File: src/rtl/operand_display_pkg.sv
// Shared encodings and segment tables for the operand display path.
// The package itself has no configuration options.
package operand_display_pkg;

  typedef enum logic [1:0] {
    SEL_BLANK = 2'b00,
    SEL_OP1   = 2'b01,
    SEL_OP2   = 2'b10,
    SEL_RES   = 2'b11
  } sel_e;

  localparam int         NUM_DIGITS = 4;
  localparam int         IDX_W      = $clog2(NUM_DIGITS);
  localparam logic [7:0] SEG_OFF    = 8'hFF;
  localparam logic [3:0] AN_OFF     = 4'hF;

  // Active-low {dp,g,f,e,d,c,b,a} with dp off, indexed by hex digit value.
  localparam logic [7:0] SEG_HEX [16] = '{
    8'hC0, 8'hF9, 8'hA4, 8'hB0, 8'h99, 8'h92, 8'h82, 8'hF8,
    8'h80, 8'h90, 8'h88, 8'h83, 8'hC6, 8'hA1, 8'h86, 8'h8E
  };

  function automatic logic [NUM_DIGITS-1:0] digit_enable(input logic [IDX_W-1:0] idx);
    return ~(4'b0001 << idx);
  endfunction

endpackage

File: src/rtl/operand_display_seg_hex_decode.sv
// Combinational hex nibble to active-low seven-segment pattern {g..a}.
// The package table carries dp as bit 7, dropped here.
module seg_hex_decode
  import operand_display_pkg::*;
(
  input  logic [3:0] i_nibble,
  output logic [6:0] o_seg
);

  logic [7:0] w_code;

  // Table lookup of the full code for the current nibble.
  always_comb begin
    w_code = SEG_HEX[i_nibble];
  end

  assign o_seg = w_code[6:0];

endmodule

File: src/rtl/operand_display.sv
// Multiplexed 4-digit seven-segment driver for op1/op2/result with per-frame snapshot.
// Optional macro OPERAND_DISPLAY_BLINK_EN flashes the operand being edited.
module operand_display
  import operand_display_pkg::*;
#(
  parameter int CLK_DIV_W   = 17,
  parameter int BLINK_DIV_W = 25
) (
  input  logic        clk,
  input  logic        rst,
  input  logic [15:0] op1,
  input  logic [15:0] op2,
  input  logic [15:0] result,
  input  logic [1:0]  sel,
  output logic [3:0]  an,
  output logic [7:0]  seg
);

  logic [CLK_DIV_W-1:0] r_presc;
  logic                 w_tick;
  logic [IDX_W-1:0]     r_idx;
  logic                 w_frame_wrap;
  logic [15:0]          r_snap;
  sel_e                 r_snap_sel;
  logic [15:0]          w_snap_next;
  logic [3:0]           w_nibble;
  logic [6:0]           w_seg7;
  logic                 w_dp;
  logic                 w_blink;
  logic                 w_op_mode;
  logic [3:0]           w_an_next;
  logic [7:0]           w_seg_next;
  logic [3:0]           r_an;
  logic [7:0]           r_seg;

  assign w_tick       = (r_presc == {CLK_DIV_W{1'b1}});
  assign w_frame_wrap = w_tick && (r_idx == 2'd3);

  // Free-running scan prescaler.
  always_ff @(posedge clk or posedge rst) begin
    if (rst) begin
      r_presc <= '0;
    end else begin
      r_presc <= r_presc + {{(CLK_DIV_W-1){1'b0}}, 1'b1};
    end
  end

  // Digit index advances once per scan tick.
  always_ff @(posedge clk or posedge rst) begin
    if (rst) begin
      r_idx <= 2'd0;
    end else if (w_tick) begin
      r_idx <= r_idx + 2'd1;
    end else begin
      r_idx <= r_idx;
    end
  end

  // Source selection from live sel for the next frame.
  always_comb begin
    w_snap_next = 16'h0000;
    case (sel_e'(sel))
      SEL_OP1: w_snap_next = op1;
      SEL_OP2: w_snap_next = op2;
      SEL_RES: w_snap_next = result;
      default: w_snap_next = 16'h0000;
    endcase
  end

  // Whole-frame snapshot so mid-frame input changes never tear the display.
  always_ff @(posedge clk or posedge rst) begin
    if (rst) begin
      r_snap     <= 16'h0000;
      r_snap_sel <= SEL_BLANK;
    end else if (w_frame_wrap) begin
      r_snap     <= w_snap_next;
      r_snap_sel <= sel_e'(sel);
    end else begin
      r_snap     <= r_snap;
      r_snap_sel <= r_snap_sel;
    end
  end

  assign w_nibble = r_snap[{r_idx, 2'b00} +: 4];

  seg_hex_decode u_dec (
    .i_nibble (w_nibble),
    .o_seg    (w_seg7)
  );

`ifdef OPERAND_DISPLAY_BLINK_EN
  logic [BLINK_DIV_W-1:0] r_blink;

  // Free-running blink counter; its MSB is the blank phase.
  always_ff @(posedge clk or posedge rst) begin
    if (rst) begin
      r_blink <= '0;
    end else begin
      r_blink <= r_blink + {{(BLINK_DIV_W-1){1'b0}}, 1'b1};
    end
  end

  assign w_blink = r_blink[BLINK_DIV_W-1];
`else
  assign w_blink = 1'b0;
`endif

  assign w_op_mode = (r_snap_sel == SEL_OP1) || (r_snap_sel == SEL_OP2);
  assign w_dp      = ~((r_snap_sel == SEL_RES) && (r_idx == 2'd0));

  // Next display pattern from the current index and snapshot.
  always_comb begin
    w_an_next  = AN_OFF;
    w_seg_next = SEG_OFF;
    if (r_snap_sel == SEL_BLANK) begin
      w_an_next  = AN_OFF;
      w_seg_next = SEG_OFF;
    end else if (w_blink && w_op_mode) begin
      w_an_next  = AN_OFF;
      w_seg_next = SEG_OFF;
    end else begin
      w_an_next  = digit_enable(r_idx);
      w_seg_next = {w_dp, w_seg7};
    end
  end

  // Registered display pins.
  always_ff @(posedge clk or posedge rst) begin
    if (rst) begin
      r_an  <= AN_OFF;
      r_seg <= SEG_OFF;
    end else begin
      r_an  <= w_an_next;
      r_seg <= w_seg_next;
    end
  end

  assign an  = r_an;
  assign seg = r_seg;

endmodule

File: config.mk
export PLATFORM = asap7
export DESIGN_NAME = operand_display
export DESIGN_NICKNAME = d
export VERILOG_FILES = /design/src/rtl/operand_display_pkg.sv /design/src/rtl/operand_display_seg_hex_decode.sv /design/src/rtl/operand_display.sv
export SDC_FILE = /design/constraint.sdc
export NUM_CORES = 1
export LEC_CHECK = 0
export ABC_AREA = 1
export BUFFER_PORTS_ARGS = -buffer_cell BUFx2_ASAP7_75t_R
export CORE_MARGIN = 1.5
export CORE_UTILIZATION = 57
export CORNER = BC
export DETAILED_ROUTE_END_ITERATION = 12
export GPL_TIMING_DRIVEN = 0
export MAX_ROUTING_LAYER = M5
export PLACE_DENSITY = 0.82
export REMOVE_ABC_BUFFERS = 1
export SLEW_MARGIN = 20
export SYNTH_ARGS = -nofsm -noshare
export SYNTH_HDL_FRONTEND = slang
export SYNTH_SLANG_ARGS = --single-unit
File: constraint.sdc
# times in ps, capacitances in fF
create_clock -name clk -period 260 [get_ports clk]
set_input_delay 52 -clock clk [delete_from_list [all_inputs] [get_ports clk]]
set_output_delay 52 -clock clk [all_outputs]
set_load 5 [all_outputs]
==> results.toml, run 1 <==
[routing]
wire_per_inst_um = 1.46
drc = 0
wl_m4_um = 89
m3_length_um = 372
via_per_inst = 5.97
finalWirelength_um = 786
m2_length_um = 306
vias = 3207
drt_iter0_drc = 63
ant_nets = 0
drt_first_pass_iters = 4

[timing]
finClkSkew_ps = 5.14
min_period_over_period = 0.954
final.min_clock_period_ps = 248
drv_slew = 0
fmax_mhz = 4030
tightest_slew_ps = 172
setup_ws_ps = 12.0
rsz0062_at_grt = "false"
finalHoldViolations = 0
whs_ps = 39.1
setup_violations = 0
slew_headroom = 0.463

[clocking]
cts_made_buffers = 5
clock_latency_ps = 43
cts_hold_buffers = 0
cts_buffer_depth = 2
cts_sinks = 49
clk_pin_slew_worst_paths_ps = 33
cts_root_buf = "BUFx2"
cts_tree = "built"
htree_levels = 2

[critical_path]
regToRegSetupSlack_ps = 12
crit_path_max_incr_delay_ps = 84
start_kind = "flip-flop"
cp.arrival_ps = 277
reg2reg_to = "r_snap[2]"
worst_r2r_path_depth = 4
rr_startpoint = "r_idx[1]"
critical_path_class = "reg -> reg"
critPathCapture = "r_snap[2]"
crit_chain = "NOR2x2, INVx3, OAI21x1, NAND2x1"
end_kind = "flip-flop"
critPathMaxFanout = 21
crit_start = "r_idx[1]"
cp.required_ps = 290
cp_slowest_cell = "DFFASRHQNx1"

[grt]
globalRouteOverflowTotal = 0
grt_usage = 0.0876
grt_max_degree = 50
grt_pass1_vias = 3200
grt_pass1_wl_um = 1390

[floorplanning]
die_area_um2 = 151
coreArea_um2 = 82.3
start_util = 0.596
fp.dieW_um = 12.3
die_y_um = 12.3
rows = 33
ios = 64

[yosys]
yosysSeqAreaShare = 0.379
synth_area_um2 = 49.0
synth-seq-cells = 49
synthTopCellsByArea = "DFFASRHQNx1 (38%), AND3x1 (9.3%), OAI21x1 (9.0%), NAND2x1 (7.0%), NAND3x1 (6.2%)"
synth_warnings = 1
synth_async_sr_flop_share = 1.00
synth_common_cells = "AND3x1 (52), INVx1 (50), DFFASRHQNx1 (49), NAND2x1 (39), OAI21x1 (38)"
synth_top_area_frac = 0.379
avgSynthCellArea_um2 = 0.133
synth_top_area_cell = "DFFASRHQNx1"
synth.distinct_cells = 27
synth_most_common_cell = "AND3x1"
synth-main-ff-cell = "DFFASRHQNx1"
syn-instance-count = 368

[placement]
globalplace.congestion = 0.583
place_area_um2 = 55.6
io_buffers = 63
post-place-ws_ps = -77.6
dpl.hpwl_um = 623

[power_and_ir_drop]
seqPwrFrac = 0.514
power.leakage_nw = 32.5
swShare = 0.323
switchingPower_w = 0.000127
pwr-share-comb = 0.152
p_clk_frac = 0.334
power_density_nw_per_um2 = 6930
p_int_w = 0.000266
ir_drop_mv = 2.17

[run]
drv_cap = 0

[cells_and_area]
syn2layout_area_growth_pct = 15.6
finalInstanceArea_um2 = 56.7
seq_area_um2 = 18.6
post-route-util = 0.689
drive_gt1_frac = 0.242
multi_input_area_um2 = 26.1
nets = 522
n_antenna_cell = 0
fillCellCount = 421

[hold_path]
hold_class = "in -> async"

[outcome]
status = "complete, no violations"
==> stage by stage <==
stage	TNS [ps]	std cells	total power [W]
after floorplan	-767	397	0.000243
after global placement	-1290	526	0.000267
after detailed placement	-1365	526	0.000268
after CTS	0	537	0.000395
after global routing	0	537	0.000407
final	0	537	0.000393
==> how the worst min path moves through the flow <==
stage                  to  depth (start not counted)
2_1_floorplan  r_presc[0]                          0
3_3_place_gp   r_presc[0]                          0
3_5_place_dp   r_presc[0]                          0
4_1_cts        r_presc[0]                          0
5_1_grt        r_presc[0]                          0
6_report       r_presc[4]                          2
==> state kept, by name, indices dropped and copies added (netlist names) <==
register	cells
r_snap_sel	2
seg	8
an	4
r_presc	17
r_snap	16
r_idx	2
==> power groups by stage <==
stage                     clock network, W  registers, W  logic (W)
after floorplan                          0      0.000209  0.0000339
after global placement                   0      0.000209  0.0000582
after detailed placement                 0      0.000208  0.0000592
after CTS                         0.000134      0.000202  0.0000592
after global routing              0.000142      0.000202  0.0000629
final                             0.000131      0.000202  0.0000596
==> cell type report <==
| class | instances | share of cell area |
|---|---|---|
| Clock buffer | 6 | 0.00772 |
| Clock inverter | 2 | 0.00309 |
| Tie cell | 49 | 0.0378 |
| Multi-Input combinational cell | 245 | 0.460 |
| Inverter | 54 | 0.0440 |
| Sequential cell | 49 | 0.328 |
| Timing Repair Buffer | 66 | 0.0856 |
| Tap cell | 66 | 0.0340 |
==> critical path: cells and delay by family, from the launching register on <==
family,cells,cell delay (ps)
AO/OA/AOI/OAI,1,13
buffers and inverters,1,53
AND/OR/NAND/NOR,2,77
flip-flops,1,84
==> kinds of logic after synthesis <==
kind of cell           Yosys count  synth area share
AND/OR/NAND/NOR                174             0.352
buffers and inverters           73            0.0919
AO/OA/AOI/OAI                   57             0.131
flip-flops                      49             0.379
XOR/XNOR                        14            0.0458
other                            1          0.000892
==> layer usage <==
| layer | global-route usage | share of wire | up-vias |
|---|---|---|---|
| M7 | - | 0 | - |
| M4 | 0.0315 | 0.11 | 17 |
| M3 | 0.132 | 0.47 | 142 |
| M2 | 0.148 | 0.39 | 1715 |
| M6 | - | 0 | 0 |
| M1 | - | - | 1333 |
| M5 | 0.0172 | 0.023 | 0 |
==> layout by cell type (no fill, tap or decap), types with 5 or more instances in the layout <==
cell          n
NOR2x2        5
OA21x2        5
AND3x1       52
XOR2x2       14
AOI21x1       8
OR3x1        18
NAND2x1      39
AO21x1        6
DFFASRHQNx1  49
OAI21x1      38
TIEHIx1      49
AND2x2        5
INVx1        49
NOR2x1       29
NAND3x1      18
BUFx2        69
==> what timing repair did <==
action | CTS | global route
setup endpoints to repair | 24 | 1
setup buffers | 3 | 0
pin swaps | 0 | 1
resized for setup | 3 | 0
No activity file was read; power rests on OpenSTA's default activity.
==> run 2, diff against run 1 <==
SETUP_SLACK_MARGIN = 50.0   (was default)
SYNTH_HIERARCHICAL = 1   (was default)
SYNTH_MINIMUM_KEEP_SIZE = 0   (was default)
==> results.toml, run 2 <==
[outcome]
status = "complete, no violations"

[timing]
fmax_mhz = 4650
min_period_over_period = 0.827
finalHoldViolations = 0
finClkSkew_ps = 4.95
fin_setup_tns_ps = 0
rsz0062_at_grt = "true"
whs_ps = 24.4
slew_headroom = 0.462
setup_violations = 0
final.min_clock_period_ps = 215
drv_slew = 0
tightest_slew_ps = 172

[yosys]
synth.distinct_cells = 31
synth-seq-cells = 49
synth_warnings = 33
synth_area_um2 = 49.1
synth-main-ff-cell = "DFFASRHQNx1"
synth_common_cells = "NAND2x1 (62), INVx1 (50), DFFASRHQNx1 (49), NOR2x1 (42), AOI21x1 (21)"
avgSynthCellArea_um2 = 0.139
synthTopCellsByArea = "DFFASRHQNx1 (38%), NAND2x1 (11%), NOR2x1 (7.5%), NAND3x1 (6.5%), NOR3x1 (6.2%)"
synth_async_sr_flop_share = 1.00
synth_top_area_cell = "DFFASRHQNx1"
yosysSeqAreaShare = 0.378
synth_top_area_frac = 0.378
syn-instance-count = 354
synth_most_common_cell = "NAND2x1"

[critical_path]
path_buf_inv = 4
start_kind = "flip-flop"
cp.required_ps = 290
crit_chain = "BUFx3, BUFx6f, NOR2x2, AO22x2, AO21x2, INVx6, OAI21x1, NAND3x1, NAND2x1, NOR2x1, INVx1"
critPathMaxFanout = 7
crit_path_max_incr_delay_ps = 44
cp.arrival_ps = 245
cp_slowest_cell = "DFFASRHQNx1"
critical_path_class = "reg -> reg"
cp_top_family = "compound AO/OA/AOI/OAI gates"
end_kind = "flip-flop"

[power_and_ir_drop]
power.leakage_nw = 30.4
finalPower_w = 0.000539
ir_drop_mv = 3.07
power_density_nw_per_um2 = 9030

[cells_and_area]
n_antenna_cell = 0
fillCellCount = 407
largest_reg_flops = 17
regMostFlops = "r_presc"
layout_common_cells = "BUFx2 (68), NAND2x1 (62), DFFASRHQNx1 (49), TIEHIx1 (49), INVx1 (47)"
nets = 531
drive_gt1_frac = 0.306
post-route-util = 0.726
syn2layout_area_growth_pct = 21.7
layout_commonest_cell = "BUFx2"

[routing]
wire_per_inst_um = 1.44
finalWirelength_um = 787
ant_nets = 0
drt_first_pass_iters = 4
drt_iter0_drc = 29
vias = 3050
via_per_inst = 5.59
drc = 0

[placement]
io_buffers = 63
globalplace.congestion = 0.546
dpl.hpwl_um = 592

[grt]
globalRouteOverflowTotal = 0
grt_usage = 0.0849
grt_pass1_wl_um = 1300
grt_pass1_vias = 2985
grt_max_degree = 50

[floorplanning]
die_y_um = 12.3
die_area_um2 = 151
fp.dieW_um = 12.3
ios = 64
start_util = 0.596
coreArea_um2 = 82.3
rows = 33

[hold_path]
hold_class = "in -> reg"

[clocking]
cts_buffer_depth = 2
cts_tree = "built"
cts_root_buf = "BUFx2"
clk_pin_slew_worst_paths_ps = 34
cts_sinks = 49
htree_levels = 2
clock_latency_ps = 44
cts_hold_buffers = 0
cts_made_buffers = 5

[run]
drv_cap = 0
-- run 2: area by class of cell --
class,instances,area [µm²],area share
Clock buffer,6,0.598,0.0100
Clock inverter,2,0.204,0.00342
Inverter,54,2.57,0.0430
Multi-Input combinational cell,237,27.1,0.455
Sequential cell,49,18.6,0.311
Tap cell,66,1.92,0.0322
Tie cell,49,2.14,0.0359
Timing Repair Buffer,83,6.55,0.110
-- run 2: kinds of logic (layout without fill, tap and decap cells) --
kind of cell | count (synthesis) | in the layout | share of synthesized area
buffers and inverters | 70 | 145 | 0.0841
other | 1 | 49 | 0.000891
and+or+nand+nor | 171 | 173 | 0.383
DFF | 49 | 49 | 0.378
xor gates and xnor gates | 13 | 13 | 0.0425
AOI/OAI and AO/OA | 50 | 51 | 0.111
-- run 2: final timing paths --
check	endpoint	start	depth (start not counted)	slack (ps)
setup / recovery	seg[3]	r_idx[0]	11	45
hold / removal	r_snap_sel[0]	sel[0]	3	24
setup reg to reg	seg[3]	r_idx[0]	11	45
hold reg to reg	r_presc[0]	r_presc[0]	0	39
max in group asynchronous	an[2]	rst	2	152
min in group asynchronous	r_presc[7]	rst	2	41
-- run 2: metal layers --
metal / vias up / wire length [µm] / global-route usage / share of wire
M1: 1297 / - / - / -
M2: 1602 / 303 / 0.135 / 0.39
M3: 136 / 395 / 0.136 / 0.50
M4: 15 / 70 / 0.0262 / 0.089
M5: 0 / 18 / 0.0199 / 0.023
M6: 0 / 0 / - / 0
M7: - / 0 / - / 0
-- run 2: what timing repair did --
item	CTS	global route
setup endpoints to repair	28	21
setup buffers	16	4
cloned	3	0
pin swaps	9	0
gates resized for setup	12	3
-- run 2: worst register-to-register path, delay by kind of cell (launching register included) --
kind / cells / stage delay (ps)
compound gates: 3 / 64
buf+inv: 4 / 51
simple gates: 4 / 45
flops: 1 / 44
-- run 2: where the power goes --
| group | internal (W) | total (W) | switching [W] |
|---|---|---|---|
| Combinational | 0.0000594 | 0.000155 | 0.0000951 |
| Sequential | 0.000219 | 0.000225 | 0.00000595 |
| Clock | 0.0000600 | 0.000159 | 0.0000994 |
| Total | 0.000339 | 0.000539 | 0.000200 |
-- run 2: per-stage QoR --
| step | instances | setup WS (ps) | cell area, µm² |
|---|---|---|---|
| after floorplan | 386 | -77.5 | 49.6 |
| after global placement | 515 | -114 | 56.1 |
| after detailed placement | 515 | -115 | 56.1 |
| after CTS | 542 | 48.4 | 59.3 |
| after global routing | 546 | 36.8 | 59.7 |
| final | 546 | 45.0 | 59.7 |
==> run 3, diff against run 2 <==
CORE_UTILIZATION = 52   (was 57)
PLACE_DENSITY = 0.79   (was 0.82)
clock period = 190 ps   (was 260 ps; I/O delays follow)
==> results.toml, run 3 (synthesized netlist as in run 2, its figures left out) <==
[outcome]
status = "complete, but fails checks"
violations = "setup timing"

[clocking]
cts_tree = "built"
cts_sinks = 49
clk_pin_slew_worst_paths_ps = 38
cts_made_buffers = 5
cts_root_buf = "BUFx2"
clock_latency_ps = 45
cts_buffer_depth = 2
htree_levels = 2

[placement]
dpl.hpwl_um = 594
place_area_um2 = 56.2
post-place-ws_ps = -189
placed_cells = 519
globalplace.congestion = 0.561
io_buffers = 63

[critical_path]
reg2reg_to = "seg[5]"
critPathMaxFanout = 7
start_kind = "flip-flop"
rr_startpoint = "r_idx[1]"
cp.arrival_ps = 242
cpMostUsedCell = "NOR2x1"
end_kind = "flip-flop"
worstSetupPathDepth = 10
critPathCapture = "seg[5]"
regToRegSetupSlack_ps = -22
path_buf_inv = 3
crit_start = "r_idx[1]"
cp_slowest_cell = "DFFASRHQNx1"
cp.required_ps = 220
crit_path_max_incr_delay_ps = 50
crit_chain = "BUFx3, NOR2x2, AO22x2, AO21x2, INVx3, NOR2x1, NOR2x1, AOI21x1, NOR2x1, INVx1"
critical_path_class = "reg -> reg"
worst_r2r_path_depth = 10
cp_top_family = "compound AO/OA/AOI/OAI gates"

[timing]
tightest_slew_ps = 177
rsz0062_at_grt = "true"
setup_ws_ps = -22.2
setup_violations = 28
fmax_mhz = 4710
drv_slew = 0
slew_headroom = 0.446
finClkSkew_ps = 6.60
min_period_over_period = 1.12
finalHoldViolations = 0
final.min_clock_period_ps = 212

[power_and_ir_drop]
power.leakage_nw = 41.1
ir_drop_mv = 3.98
power_density_nw_per_um2 = 10800
p_clk_frac = 0.278
seqPwrFrac = 0.419
pwr-share-comb = 0.304
swShare = 0.385
finalPower_w = 0.000739
switchingPower_w = 0.000285
p_int_w = 0.000454

[cells_and_area]
drive_gt1_frac = 0.420
fillCellCount = 417
regMostFlops = "r_presc"
largest_reg_flops = 17
n_antenna_cell = 0
final_cells = 594
finalInstanceArea_um2 = 68.4
post-route-util = 0.749
syn2layout_area_growth_pct = 39.4
layout_common_cells = "NAND2x1 (58), BUFx2 (58), BUFx3 (51)"
nets = 575

[floorplanning]
ios = 64
coreArea_um2 = 91.3
fp.dieW_um = 12.7
die_area_um2 = 162
rows = 35
die_y_um = 12.7
start_util = 0.537

[routing]
drc = 0
drt_iter0_drc = 51
finalWirelength_um = 1040
ant_nets = 0
wire_per_inst_um = 1.75
vias = 3467
via_per_inst = 5.84
drt_first_pass_iters = 3

[run]
drv_cap = 0

[grt]
globalRouteOverflowTotal = 0
grt_pass1_vias = 3304
grt_pass1_wl_um = 1540
grt_max_degree = 50
grt_usage = 0.0935

[hold_path]
hold_class = "in -> reg"
[run 3: cell types whose count changed in the layout (fill, tap and decap cells not counted), moves of 3 or more]
cell     delta
NOR2x1      -3
NOR3x2     +17
NOR3x1     -17
BUFx12f     +3
BUFx6f     +15
NOR2x2      +3
BUFx3      +35
NAND2x2     +4
BUFx2      -10
NAND2x1     -4
[run 3: through the flow]
stage          hold slack (ps)  setup TNS, ps
3_5_place_dp              41.9          -4643
6_report                  10.8           -256
5_1_grt                   9.04           -417
2_1_floorplan             39.8          -3686
4_1_cts                   11.0           -101
3_3_place_gp              41.3          -4876
[run 3: cell type report]
type	instances	area [µm²]	share of cell area
inverter	54	2.65	0.0388
timing repair buffer	125	11.7	0.172
sequential	49	18.6	0.272
tie	49	2.14	0.0313
timing repair inverter	2	0.262	0.00384
multi-input combinational	237	30.2	0.442
clock buffer	6	0.539	0.00789
clock inverter	2	0.204	0.00298
tap	70	2.04	0.0298
[run 3: worst min-delay path by stage]
stage | from | to | slack, ps | cells after the start
floorplan | r_presc[0] | r_presc[0] | 40 | 0
global placement | r_presc[0] | r_presc[0] | 41 | 0
detailed placement | r_presc[0] | r_presc[0] | 42 | 0
CTS | sel[0] | r_snap_sel[0] | 11 | 3
global route | sel[0] | r_snap_sel[0] | 9 | 3
finish | sel[0] | r_snap_sel[0] | 11 | 3
[run 3: timing repair]
item,in CTS,in global routing
hold buffers,0,0
setup endpoints to repair,52,53
cloned,10,0
gates resized for setup,78,15
setup buffers,43,14
pin swaps,29,18
[run 3: worst reg2reg max path: cells and delay by family (launching register included)]
family | cells | stage delay [ps]
AOI/OAI and AO/OA | 3 | 54
DFF | 1 | 50
and+or+nand+nor | 4 | 49
buffers and inverters | 3 | 44
[run 3: per-layer routing]
| layer | part of all wire | global-route usage | vias to the layer above | routed length, µm |
|---|---|---|---|---|
| M4 | 0.086 | 0.0272 | 16 | 90 |
| M2 | 0.36 | 0.152 | 1872 | 379 |
| M7 | 0 | - | - | 0 |
| M5 | 0.015 | 0.0145 | 0 | 16 |
| M1 | - | - | 1368 | - |
| M6 | 0 | - | 0 | 0 |
| M3 | 0.53 | 0.154 | 211 | 553 |
[run 3: power by group through the flow]
| stage | combinational, W | clock (W) | sequential [W] |
|---|---|---|---|
| final | 0.000224 | 0.000205 | 0.000309 |
| after global placement | 0.000204 | 0 | 0.000317 |
| after CTS | 0.000218 | 0.000205 | 0.000308 |
| after detailed placement | 0.000206 | 0 | 0.000317 |
| after floorplan | 0.000158 | 0 | 0.000317 |
| after global routing | 0.000235 | 0.000216 | 0.000310 |
